$ cat config.mk
export PLATFORM = ihp-sg13g2
export DESIGN_NAME = aes_byte_sequencer
export DESIGN_NICKNAME = d
export VERILOG_FILES = /design/src/rtl/aes_byte_sequencer.sv
export SDC_FILE = /design/constraint.sdc
export NUM_CORES = 1
export LEC_CHECK = 0
export BUFFER_PORTS_ARGS = -buffer_cell sg13g2_buf_2
export CAP_MARGIN = 20
export CORE_MARGIN = 35
export CORE_UTILIZATION = 50
export DETAILED_ROUTE_END_ITERATION = 16
export PLACE_DENSITY = 0.81
export SYNTH_ARGS = -nofsm -noshare
export SYNTH_HDL_FRONTEND = slang
export SYNTH_SLANG_ARGS = --single-unit
$ cat constraint.sdc
create_clock -name clk -period 2.2 [get_ports clk]
set_input_delay 0.44 -clock clk [delete_from_list [all_inputs] [get_ports clk]]
set_output_delay 0.44 -clock clk [all_outputs]
set_load 0.01 [all_outputs]
$ cat src/rtl/aes_byte_sequencer.sv
// aes_byte_sequencer: drives the byte-serial AES-128 core for one block per request.
// Latency: accept + 1 core-reset + 16 load + core latency + CAPTURE_DELAY + 16 capture cycles.
// Backpressure: in_ready only in IDLE; the result is held in DONE until out_ready.
//
// Ports:
//   clk, rst                     clock and synchronous active-high reset
//   in_valid/in_ready            request handshake; in_data = plaintext, in_key = key (byte 0 = [127:120])
//   out_valid/out_ready          result handshake; out_data = ciphertext, out_err = request timed out/overran
//   busy                         high whenever a request is in flight
//   core_rst/core_key_in/core_d_in   sole drivers of the core's reset and byte inputs
//   core_data_out/core_data_valid/core_done   core result stream and completion flag
module aes_byte_sequencer #(
  parameter int unsigned CAPTURE_DELAY  = 0,
  parameter int unsigned TIMEOUT_CYCLES = 255
) (
  input  logic         clk,
  input  logic         rst,
  input  logic         in_valid,
  output logic         in_ready,
  input  logic [127:0] in_data,
  input  logic [127:0] in_key,
  output logic         out_valid,
  input  logic         out_ready,
  output logic [127:0] out_data,
  output logic         out_err,
  output logic         busy,
  output logic         core_rst,
  output logic [7:0]   core_key_in,
  output logic [7:0]   core_d_in,
  input  logic [7:0]   core_data_out,
  input  logic         core_data_valid,
  input  logic         core_done
);

  typedef enum logic [2:0] {
    S_IDLE,
    S_CRST,
    S_LOAD,
    S_WAIT,
    S_CAPTURE,
    S_DONE
  } state_t;

  localparam logic [1:0]  LP_DLY = 2'(CAPTURE_DELAY);
  localparam logic [15:0] LP_TO  = 16'(TIMEOUT_CYCLES);

  // Registered state
  state_t        r_state;
  logic [127:0]  r_data_sr;
  logic [127:0]  r_key_sr;
  logic          r_core_rst;
  logic [7:0]    r_core_key_in;
  logic [7:0]    r_core_d_in;
  logic          r_out_valid;
  logic          r_out_err;
  logic [127:0]  r_out_data;
  logic [3:0]    r_byte_cnt;
  logic [1:0]    r_dly_cnt;
  logic [15:0]   r_to_cnt;
  logic          r_done_q;

  // Next-state values
  state_t        w_state_nxt;
  logic [127:0]  w_data_sr_nxt;
  logic [127:0]  w_key_sr_nxt;
  logic          w_core_rst_nxt;
  logic [7:0]    w_core_key_nxt;
  logic [7:0]    w_core_d_nxt;
  logic          w_out_valid_nxt;
  logic          w_out_err_nxt;
  logic [127:0]  w_out_data_nxt;
  logic [3:0]    w_byte_cnt_nxt;
  logic [1:0]    w_dly_cnt_nxt;
  logic [15:0]   w_to_cnt_nxt;

  logic [15:0]   w_to_inc;
  logic          w_done_rise;
  logic          w_abort;
  logic          w_in_flight;

  // Saturating increment; the abort compare uses the incremented value so
  // that WAIT+CAPTURE never lasts more than TIMEOUT_CYCLES cycles.
  assign w_to_inc    = (r_to_cnt == 16'hFFFF) ? r_to_cnt : (r_to_cnt + 16'd1);
  // A completion flag rising before all 16 bytes are in means the capture
  // window was misaligned with the core; treat it like a timeout.
  assign w_done_rise = core_done & ~r_done_q;
  assign w_abort     = (w_to_inc >= LP_TO) | w_done_rise;
  assign w_in_flight = (r_state == S_WAIT) || (r_state == S_CAPTURE);

  always_comb begin
    w_state_nxt     = r_state;
    w_data_sr_nxt   = r_data_sr;
    w_key_sr_nxt    = r_key_sr;
    w_core_rst_nxt  = r_core_rst;
    w_core_key_nxt  = r_core_key_in;
    w_core_d_nxt    = r_core_d_in;
    w_out_valid_nxt = r_out_valid;
    w_out_err_nxt   = r_out_err;
    w_out_data_nxt  = r_out_data;
    w_byte_cnt_nxt  = r_byte_cnt;
    w_dly_cnt_nxt   = r_dly_cnt;
    w_to_cnt_nxt    = r_to_cnt;

    case (r_state)
      S_IDLE: begin
        w_core_rst_nxt = 1'b1;
        w_core_key_nxt = 8'h00;
        w_core_d_nxt   = 8'h00;
        w_byte_cnt_nxt = 4'd0;
        w_dly_cnt_nxt  = 2'd0;
        w_to_cnt_nxt   = 16'd0;
        if (in_valid) begin
          w_data_sr_nxt = in_data;
          w_key_sr_nxt  = in_key;
          w_out_err_nxt = 1'b0;
          w_state_nxt   = S_CRST;
        end
      end

      S_CRST: begin
        // Release the core and present byte 0 on the same edge so the first
        // cycle the core sees rst low already carries valid data.
        w_core_rst_nxt = 1'b0;
        w_core_d_nxt   = r_data_sr[127:120];
        w_core_key_nxt = r_key_sr[127:120];
        w_data_sr_nxt  = {r_data_sr[119:0], 8'h00};
        w_key_sr_nxt   = {r_key_sr[119:0], 8'h00};
        w_byte_cnt_nxt = 4'd0;
        w_state_nxt    = S_LOAD;
      end

      S_LOAD: begin
        if (r_byte_cnt == 4'd15) begin
          w_core_d_nxt   = 8'h00;
          w_core_key_nxt = 8'h00;
          w_byte_cnt_nxt = 4'd0;
          w_to_cnt_nxt   = 16'd0;
          w_state_nxt    = S_WAIT;
        end else begin
          w_core_d_nxt   = r_data_sr[127:120];
          w_core_key_nxt = r_key_sr[127:120];
          w_data_sr_nxt  = {r_data_sr[119:0], 8'h00};
          w_key_sr_nxt   = {r_key_sr[119:0], 8'h00};
          w_byte_cnt_nxt = r_byte_cnt + 4'd1;
        end
      end

      S_WAIT: begin
        w_to_cnt_nxt = w_to_inc;
        if (core_data_valid) begin
          w_dly_cnt_nxt = LP_DLY;
          w_state_nxt   = S_CAPTURE;
        end
      end

      S_CAPTURE: begin
        w_to_cnt_nxt = w_to_inc;
        if (r_dly_cnt != 2'd0) begin
          w_dly_cnt_nxt = r_dly_cnt - 2'd1;
        end else begin
          // Sampling is free-running from here on; data_valid is not
          // re-qualified per byte.
          w_out_data_nxt = {r_out_data[119:0], core_data_out};
          w_byte_cnt_nxt = r_byte_cnt + 4'd1;
          if (r_byte_cnt == 4'd15) begin
            w_out_valid_nxt = 1'b1;
            w_core_rst_nxt  = 1'b1;
            w_state_nxt     = S_DONE;
          end
        end
      end

      S_DONE: begin
        w_core_rst_nxt = 1'b1;
        if (r_out_valid && out_ready) begin
          w_out_valid_nxt = 1'b0;
          w_state_nxt     = S_IDLE;
        end
      end

      default: begin
        w_state_nxt = S_IDLE;
      end
    endcase

    // Error exit overrides whatever WAIT/CAPTURE decided this cycle.
    if (w_in_flight && w_abort) begin
      w_out_valid_nxt = 1'b1;
      w_out_err_nxt   = 1'b1;
      w_out_data_nxt  = 128'd0;
      w_core_rst_nxt  = 1'b1;
      w_state_nxt     = S_DONE;
    end
  end

  always_ff @(posedge clk) begin
    if (rst) begin
      r_state       <= S_IDLE;
      r_data_sr     <= 128'd0;
      r_key_sr      <= 128'd0;
      r_core_rst    <= 1'b1;
      r_core_key_in <= 8'h00;
      r_core_d_in   <= 8'h00;
      r_out_valid   <= 1'b0;
      r_out_err     <= 1'b0;
      r_out_data    <= 128'd0;
      r_byte_cnt    <= 4'd0;
      r_dly_cnt     <= 2'd0;
      r_to_cnt      <= 16'd0;
      r_done_q      <= 1'b0;
    end else begin
      r_state       <= w_state_nxt;
      r_data_sr     <= w_data_sr_nxt;
      r_key_sr      <= w_key_sr_nxt;
      r_core_rst    <= w_core_rst_nxt;
      r_core_key_in <= w_core_key_nxt;
      r_core_d_in   <= w_core_d_nxt;
      r_out_valid   <= w_out_valid_nxt;
      r_out_err     <= w_out_err_nxt;
      r_out_data    <= w_out_data_nxt;
      r_byte_cnt    <= w_byte_cnt_nxt;
      r_dly_cnt     <= w_dly_cnt_nxt;
      r_to_cnt      <= w_to_cnt_nxt;
      r_done_q      <= core_done;
    end
  end

  assign in_ready    = (r_state == S_IDLE) && !rst;
  assign busy        = (r_state != S_IDLE);
  assign out_valid   = r_out_valid;
  assign out_err     = r_out_err;
  assign out_data    = r_out_data;
  assign core_rst    = r_core_rst;
  assign core_key_in = r_core_key_in;
  assign core_d_in   = r_core_d_in;

endmodule

==> results of run 1 <==
[cell usage after synthesis]
cell type / instances / share of area
and3_1: 4 / 0.0013
nand2b_1: 5 / 0.0011
nand4_1: 4 / 0.0011
mux2_1: 244 / 0.11
or2_1: 2 / 0.00045
inv_1: 12 / 0.0016
a21oi_1: 68 / 0.015
nor2_2: 1 / 0.00027
buf_16: 11 / 0.012
dfrbpq_1: 429 / 0.52
nor2b_2: 1 / 0.00031
a21o_1: 5 / 0.0016
tiehi: 1 / 0.00018
a22oi_1: 24 / 0.0064
nor4_2: 3 / 0.0016
or4_1: 1 / 0.00036
and4_1: 4 / 0.0014
nand2_2: 2 / 0.00054
buf_4: 45 / 0.016
a221oi_1: 2 / 0.00072
nor2b_1: 5 / 0.0011
buf_1: 44 / 0.0079
nand3_1: 24 / 0.0054
xor2_1: 1 / 0.00036
buf_2: 61 / 0.014
or3_1: 1 / 0.00031
o21ai_1: 35 / 0.0079
nand2_1: 292 / 0.052
a21oi_2: 109 / 0.039
nor2_1: 514 / 0.092
inv_2: 1 / 0.00018
and2_1: 11 / 0.0025
nand3b_1: 2 / 0.00063
nor4_1: 2 / 0.00054
buf_8: 48 / 0.028
nor3_1: 250 / 0.056
[cells by family (layout without fill, tap and decap cells)]
group / Yosys count / count (layout) / synth area share
buf+inv: 222 / 780 / 0.07985
compound gates: 243 / 243 / 0.07095
simple gates: 1128 / 1128 / 0.2196
other cells: 1 / 429 / 0.0001794
flops: 429 / 429 / 0.5196
mux: 244 / 244 / 0.1095
xor+xnor: 1 / 1 / 0.0003589
[flip-flops by register name (all words and copies together) (netlist names)]
register	cells
core_d_in	8
core_key_in	8
core_rst	1
out_data	128
out_err	1
out_valid	1
r_byte_cnt	4
r_data_sr	128
r_dly_cnt	2
r_done_q	1
r_key_sr	128
r_state	3
r_to_cnt	16
[cell type report]
type | count | area [um^2] | area share
Clock buffer | 66 | 2972 | 0.06022
Sequential cell | 429 | 21020 | 0.4258
Inverter | 13 | 72.58 | 0.001470
Tie cell | 429 | 3114 | 0.06308
Timing Repair Buffer | 701 | 5988 | 0.1213
Multi-Input combinational cell | 1616 | 16190 | 0.3281
[tightest hold or removal path, stage by stage, from the launching register on]
cell	delay, ps
dfrbpq_1	170
nand2_1	40
a21oi_1	50
[how the worst max path moves through the flow]
stage / from / to / slack (ps)
finish: r_state[0] / r_key_sr[24] / 380
detailed placement: in_valid / r_data_sr[56] / 360
floorplan: rst / in_ready / 740
global route: r_state[0] / out_data[6] / 250
global placement: r_state[0] / r_data_sr[108] / 450
CTS: r_state[0] / r_data_sr[44] / 400
[routing by layer]
layer | up-vias | track usage | share of wire
Metal1 | 9464 | - | -
Metal2 | 8112 | 0.2093 | 0.48
Metal3 | 281 | 0.1734 | 0.50
Metal4 | 2 | 0.001423 | 0.015
Metal5 | - | 0 | 0.000074
[power by group]
group	internal [mW]	total (mW)	switching [mW]
Sequential	13.8	14.7	0.874
Clock	4.32	6.60	2.28
Combinational	4.15	8.88	4.73
==> results.toml, run 1 <==
[sta]
timing.final.crit_share = 0.8292
maxSlewViolCount = 0
tns_ps = 0
fmax_mhz = 548.1
tightest_slew_ps = 422.7
finalSetupViolations = 0
post-route-min-period_ps = 1824
timing.max_slew.rel_slack = 0.8314
fin_skew_ps = 8.331
fin_ws_ps = 375.7
whs_ps = 293.2
hold_viol_final = 0
drv_fanout = 0
rsz0062_at_grt = "no"

[hold_path]
hold_depth = 2
hold_path_class = "register to register"
min_from = "r_data_sr[5]"
hold-path-endpoint = "r_data_sr[5]"

[place]
place.gp.congestion = 0.6197
placed_area_um2 = 46380
numPortBuffers = 418
dp.cells = 3188
dp_slack_ps = 365.0
dp_hpwl_um = 78350

[floorplanning]
die_w_um = 354.4
die_area_um2 = 125600
row_count = 74
taps = 0
die_y_um = 354.4
start_util = 0.5089
io_pins = 419
core_area_um2 = 79490

[final_layout]
fill_cells = 4002
stdcell_count = 3254
mostFrequentLayoutCells = "nor2_1, buf_2, dfrbpq_1, tiehi, nand2_1"
layout_commonest_cell = "nor2_1"
stdcell_area_um2 = 49360
utilization = 0.6209
area_growth_pct = 22.03
nNetsFinal = 3523
n_antenna_cell = 0
layout-drive-gt1-share = 0.1930

[grt]
grt_pass1_vias = 18880
grt_start_max_net_pins = 9
antenna_found_initial = 1
grt_overflow = 0
grt_pass1_wl_um = 140200
grt_usage = 0.09540

[power_and_ir_drop]
leakage_nw = 2191
ir_worst_vdd_uv = 7449
total_power_mw = 30.18
power_density_nw_per_um2 = 611.5

[critical_path]
r2r_setup_slack_ps = 380
worstPathArrival_ps = 1980
crit_chain = "buf_1, nor2b_1, o21ai_1, buf_8, buf_1, buf_1, buf_1, mux2_1, nor2_1, nor3_1"
cpMostUsedCell = "buf_1"
cp_max_fo = 8
rr_worst_depth = 10
cp_slowest_stage_delay_ps = 230
end_kind = "register"
crit_type = "register to register"
worstPathRequired_ps = 2360
worst-path-stages = 10
cp_num_buf_inv = 5
crit_family = "buffers and inverters"
worstReg2RegStart = "r_state[0]"
slowest_stage = "buf_1"
crit_path_start_kind = "register"
r2r_end = "r_key_sr[24]"

[routing]
routed-via-count = 17860
drtIter0Drc = 819
drt-pass1-iter-count = 5
wl_metal3_um = 47860
ant_nets = 0
vias_per_cell = 5.488
wl_metal4_um = 1384
drt-metal2-wl_um = 45710
drc = 0
avgRoutedWirePerCell_um = 29.18
wirelength_um = 94960

[clock_network]
root_buffer = "buf_16"
tritoncts = "done"
htreeDepth = 3
cts_buffer_depth = 3
postCtsResizedCells = 0
insertion_delay_ps = 290
cts_hold_buf = 0
cts_setup_buffers = 0
cts_buffers = 63
path_clk_slew_ps = 20
clkSinkCount = 429

[yosys]
synth_area_um2 = 40450
synth-seq-cells = 429
synthCells = 2268
avgSynthCellArea_um2 = 17.83
netlist-cell-type-count = 36
synth.yosys.seq_area_share = 0.5196
synth_warnings = 1

[job]
drv_cap = 0

[outcome]
outcome = "completed"
No activity file was read; power rests on OpenSTA's default activity.
==> inputs of run 2 (changes only) <==
- ABC_AREA: unset -> 1
- PLACE_DENSITY: 0.81 -> 0.84
- clock period: 2.2 -> 1.5 ns (I/O delays scaled with it)
==> results.toml, run 2 <==
[outcome]
outcome = "complete, but fails checks"
violations = "negative setup slack"

[sta]
hold_viol_final = 0
fin_skew_ps = 6.952
finalSetupViolations = 150
fin_ws_ps = -687.1
timing.max_slew.rel_slack = 0.8233
drv_fanout = 0
whs_ps = 117.3
timing.final.crit_share = 1.458
post-route-min-period_ps = 2187
fmax_mhz = 457.2
rsz0062_at_grt = "yes"
tightest_slew_ps = 443.0
maxSlewViolCount = 0
tns_ps = -92290

[yosys]
yosysMostFrequentCell = "a21oi_1"
avgSynthCellArea_um2 = 16.18
synth_area_leaders = "dfrbpq_1, a21oi_1, o21ai_1"
synthCells = 2368
synthFlopType = "dfrbpq_1"
synth_warnings = 1
netlist-cell-type-count = 30
synth_top_cell_by_area = "dfrbpq_1"
ys_top_cells_by_count = "a21oi_1, dfrbpq_1, o21ai_1"
synth-seq-cells = 429
netlist.area_leader.share = 0.5484
synth_area_um2 = 38330
synth.yosys.seq_area_share = 0.5484

[critical_path]
crit_path_start_kind = "register"
crit_start = "r_to_cnt[1]"
cp_max_fo = 8
end_kind = "register"
crit_family = "simple AND/OR/NAND/NOR gates"
worstPathArrival_ps = 2410
crit_type = "register to register"
cpMostUsedCell = "nand2_2"
cp_slowest_stage_delay_ps = 190
slowest_stage = "dfrbpq_2"
crit_chain = "nand2_2, nor3_2, nand4_1, nor3_2, buf_2, xnor2_1, and2_1, nand3_1, nor2b_2, nand2_2, nor2_2, nand2_2, inv_4, nand2_2, nand2_2, inv_4, nor2_2, inv_8, buf_8, buf_2, nor2_2"
worstPathRequired_ps = 1720
cp_num_buf_inv = 6
worstReg2RegStart = "r_to_cnt[1]"

[floorplanning]
die_w_um = 346.9
die_area_um2 = 120300
row_count = 72
io_pins = 419
die_y_um = 346.9
taps = 0
core_area_um2 = 75250
start_util = 0.5093

[job]
drv_cap = 0

[routing]
wirelength_um = 99460
routed-via-count = 19930
drt-pass1-iter-count = 5
avgRoutedWirePerCell_um = 28.28
drtIter0Drc = 1077
drc = 0
ant_nets = 0
vias_per_cell = 5.667

[place]
dp.cells = 3409
dp_hpwl_um = 80240
place.gp.congestion = 0.5988
placed_area_um2 = 46870
numPortBuffers = 418
dp_slack_ps = -617.8

[clock_network]
cts_buffers = 63
clkSinkCount = 429
insertion_delay_ps = 350
root_buffer = "buf_8"
cts_buffer_depth = 3
htreeDepth = 3
path_clk_slew_ps = 30
tritoncts = "done"

[final_layout]
stdcell_count = 3517
mostFrequentLayoutCells = "a21oi_1, buf_2, tiehi"
n_antenna_cell = 0
nNetsFinal = 3786
layout_commonest_cell = "a21oi_1"
fill_cells = 3461
stdcell_area_um2 = 50710
layout-drive-gt1-share = 0.2320
area_growth_pct = 32.31

[power_and_ir_drop]
power_density_nw_per_um2 = 857.4
ir_worst_vdd_uv = 30600
leakage_nw = 1920

[grt]
grt_usage = 0.1022
grt_overflow = 0
grt_pass1_wl_um = 145100
grt_start_max_net_pins = 9
antenna_found_initial = 0
grt_pass1_vias = 20080

[hold_path]
hold_path_class = "input port to register"
min_from = "core_done"
run 2: path summary, 6_finish.rpt:
check	end	slack [ps]	cells past startpoint
max reg2reg	out_data[110]	-690	21
max	out_data[110]	-690	21
min reg2reg	r_dly_cnt[1]	280	2
min	r_done_q	120	2
run 2: per-stage QoR:
| stage | total power [mW] | util |
|---|---|---|
| 6_report | 43.48 | 0.6739 |
| 5_1_grt | 45.48 | 0.6739 |
| 4_1_cts | 42.99 | 0.6658 |
| 3_5_place_dp | 33.66 | 0.6229 |
| 3_3_place_gp | 33.05 | 0.6225 |
| 2_1_floorplan | 28.67 | - |
run 2: area by class of cell:
type	instances	area, um^2	share of cell area
tie	429	3114	0.06140
timing repair buffer	866	8455	0.1667
inverter	104	598.8	0.01181
clock buffer	66	2776	0.05474
sequential	429	21030	0.4146
multi-input combinational	1623	14740	0.2907
run 2: cell families after synthesis:
group	count (synthesis)	synth area share
other cells	1	0.0001894
buf+inv	315	0.07139
flops	429	0.5484
simple gates	681	0.1553
xor+xnor	9	0.003409
compound gates	933	0.2214
run 2: report_power, final:
part	internal, mW	switching, mW
clock	5.87	3.30
combinational	4.79	7.44
sequential	20.6	1.48
total	31.3	12.2
run 2: repair_timing:
action                                  in CTS  in global routing
endpoints found under the setup margin     177                339
pin swaps                                    7                 21
gates resized for setup                     25                 93
hold buffers                                 0                  0
setup buffers                               48                 14
run 2: per-layer routing:
layer / GRT usage / wire length [um] / vias to the layer above
Metal1: - / - / 10180
Metal5: 0 / 35 / -
Metal3: 0.1632 / 43310 / 626
Metal4: 0.003443 / 4186 / 4
Metal2: 0.2507 / 51930 / 9123
==> inputs of run 3 (changes only) <==
- CELL_PAD_IN_SITES_DETAIL_PLACEMENT: unset -> 1
- CELL_PAD_IN_SITES_GLOBAL_PLACEMENT: unset -> 2
- CORE_UTILIZATION: 50 -> 37
- PLACE_DENSITY: 0.84 -> 0.9
- clock period: 1.5 -> 2.2 ns (I/O delays scaled with it)
==> results.toml, run 3 (synthesis results as in run 2) <==
[outcome]
outcome = "completed"

[critical_path]
worstPathRequired_ps = 2370
end_kind = "register"
cpMostUsedCell = "nor3_2"
rr_worst_depth = 20
r2r_setup_slack_ps = 70
crit_path_start_kind = "register"
cp_slowest_stage_delay_ps = 210
crit_chain = "inv_1, nor3_2, buf_2, nand3_1, nor3_2, nand3_1, nor3_2, nand3_1, nor3_2, a21oi_2, nor2_2, nand2_2, nand2_2, nand2_2, inv_4, nor2_2, inv_8, buf_8, buf_8, nor2_2"
cp_num_buf_inv = 6
worstReg2RegStart = "r_to_cnt[2]"
r2r_end = "out_data[37]"
slowest_stage = "nor3_2"
cp_max_fo = 8
crit_type = "register to register"
worstPathArrival_ps = 2310
crit_family = "simple AND/OR/NAND/NOR gates"

[clock_network]
cts_buffer_depth = 3
path_clk_slew_ps = 30
cts_buffers = 63
htreeDepth = 3
tritoncts = "done"
root_buffer = "buf_16"
clkSinkCount = 429
insertion_delay_ps = 300

[sta]
rsz0062_at_grt = "yes"
tns_ps = 0
tightest_slew_ps = 361.5
hold_viol_final = 0
timing.max_slew.rel_slack = 0.8558
finalSetupViolations = 0
drv_fanout = 0
fmax_mhz = 469.0
timing.final.crit_share = 0.9692
fin_skew_ps = 8.106
post-route-min-period_ps = 2132
fin_ws_ps = 67.86
maxSlewViolCount = 0

[floorplanning]
taps = 0
die_w_um = 391.8
die_y_um = 391.8
row_count = 84
io_pins = 419
core_area_um2 = 102100
die_area_um2 = 153500
start_util = 0.3753

[grt]
grt_pass1_wl_um = 155500
grt_overflow = 0
grt_start_max_net_pins = 9
grt_util_metal2 = 0.2238
antenna_found_initial = 0
grtUsagemetal3 = 0.1341
grt_usage = 0.08742
grt_pass1_vias = 20280
busiest_layer = "Metal2"
grt_util_metal4 = 0.0003512

[routing]
wl_metal4_um = 1928
drtIter0Drc = 844
avgRoutedWirePerCell_um = 31.02
vias_per_cell = 5.509
ant_nets = 0
drt-metal2-wl_um = 60050
drc = 0
routed-via-count = 18930
wl_metal3_um = 44640
wirelength_um = 106600
drt-pass1-iter-count = 5

[job]
drv_cap = 0

[final_layout]
layout_commonest_cell = "a21oi_1"
mostFrequentLayoutCells = "a21oi_1, buf_2, tiehi"
utilization = 0.4863
fill_cells = 7120
regArea_um2 = 21020
nNetsFinal = 3706
layout-drive-gt1-share = 0.1996
stdcell_count = 3437
n_antenna_cell = 0
area_growth_pct = 29.56
multiInputGateArea_um2 = 14620

[power_and_ir_drop]
swShare = 0.2841
leakage_nw = 3238
combPwrFrac = 0.261
power_density_nw_per_um2 = 591.8
p_int_mw = 21.03
p_clk_frac = 0.227
switching_power_mw = 8.349
total_power_mw = 29.39
p_seq_frac = 0.512
ir_worst_vdd_uv = 23280

[hold_path]
hold_depth = 2
hold_path_class = "register to register"
min_from = "r_dly_cnt[1]"
hold-path-endpoint = "r_dly_cnt[1]"

[place]
place.gp.congestion = 0.5688
dp_hpwl_um = 87870
dp_slack_ps = -74.98
numPortBuffers = 418
dp.cells = 3350
[run 3: changes by cell type in the layout (fill, tap and decap cells not counted), moves of 6 or more]
| cell | previous run | this run |
|---|---|---|
| a21oi_2 | 8 | 2 |
| buf_1 | 295 | 311 |
| buf_16 | 67 | 77 |
| nor2_1 | 107 | 119 |
| nor2_2 | 133 | 121 |
| buf_2 | 490 | 438 |
| nand2_2 | 16 | 8 |
| buf_4 | 31 | 3 |
| buf_8 | 49 | 23 |
| nand2_1 | 131 | 139 |
| a21oi_1 | 597 | 603 |
[run 3: metal layers]
metal,vias up,part of all wire
Metal1,10010,-
Metal2,8687,0.56
Metal3,239,0.42
Metal4,0,0.018
Metal5,-,0
[run 3: stage by stage]
| step | hold WS, ps | area (um^2) |
|---|---|---|
| 6_report | 276.3 | 49650 |
| 5_1_grt | 256.8 | 49650 |
| 4_1_cts | 250.5 | 49000 |
| 3_5_place_dp | 270.6 | 45960 |
| 3_3_place_gp | 268.7 | 45960 |
| 2_1_floorplan | 254.5 | 41430 |
[run 3: area by class of cell]
type / count / area share
Multi-Input combinational cell: 1623 / 0.2944
Timing Repair Buffer: 786 / 0.1478
Tie cell: 429 / 0.06270
Inverter: 104 / 0.01195
Clock buffer: 66 / 0.05985
Sequential cell: 429 / 0.4234
[run 3: how the worst max path moves through the flow]
stage / end / from / slack [ps] / depth (start not counted)
floorplan: out_data[103] / r_to_cnt[0] / 140 / 21
global placement: out_data[89] / r_to_cnt[2] / -30 / 19
detailed placement: out_data[89] / r_to_cnt[1] / -70 / 19
CTS: out_data[16] / r_to_cnt[1] / -5 / 20
global route: out_data[5] / r_to_cnt[0] / -110 / 21
finish: out_data[37] / r_to_cnt[2] / 70 / 20
[run 3: power by group through the flow]
stage / clock network (mW) / registers [mW] / logic [mW]
after floorplan: 0 / 14.7 / 4.79
after global placement: 0 / 15.1 / 7.17
after detailed placement: 0 / 15.1 / 7.51
after CTS: 6.76 / 15.1 / 7.59
after global routing: 7.04 / 15.2 / 8.66
final: 6.68 / 15.0 / 7.67
[run 3: repair_timing]
item                       4_1_cts  5_1_grt
hold buffers                     0        0
setup buffers                    7       14
pin swaps                        4       12
setup endpoints to repair       92      129
gates resized for setup          6       58
[run 3: worst register-to-register path: cells and delay by family (launching register included)]
kind / cells / stage delay [ps]
and+or+nand+nor: 13 / 1290
buffers and inverters: 6 / 460
DFF: 1 / 200
AOI/OAI and AO/OA: 1 / 70
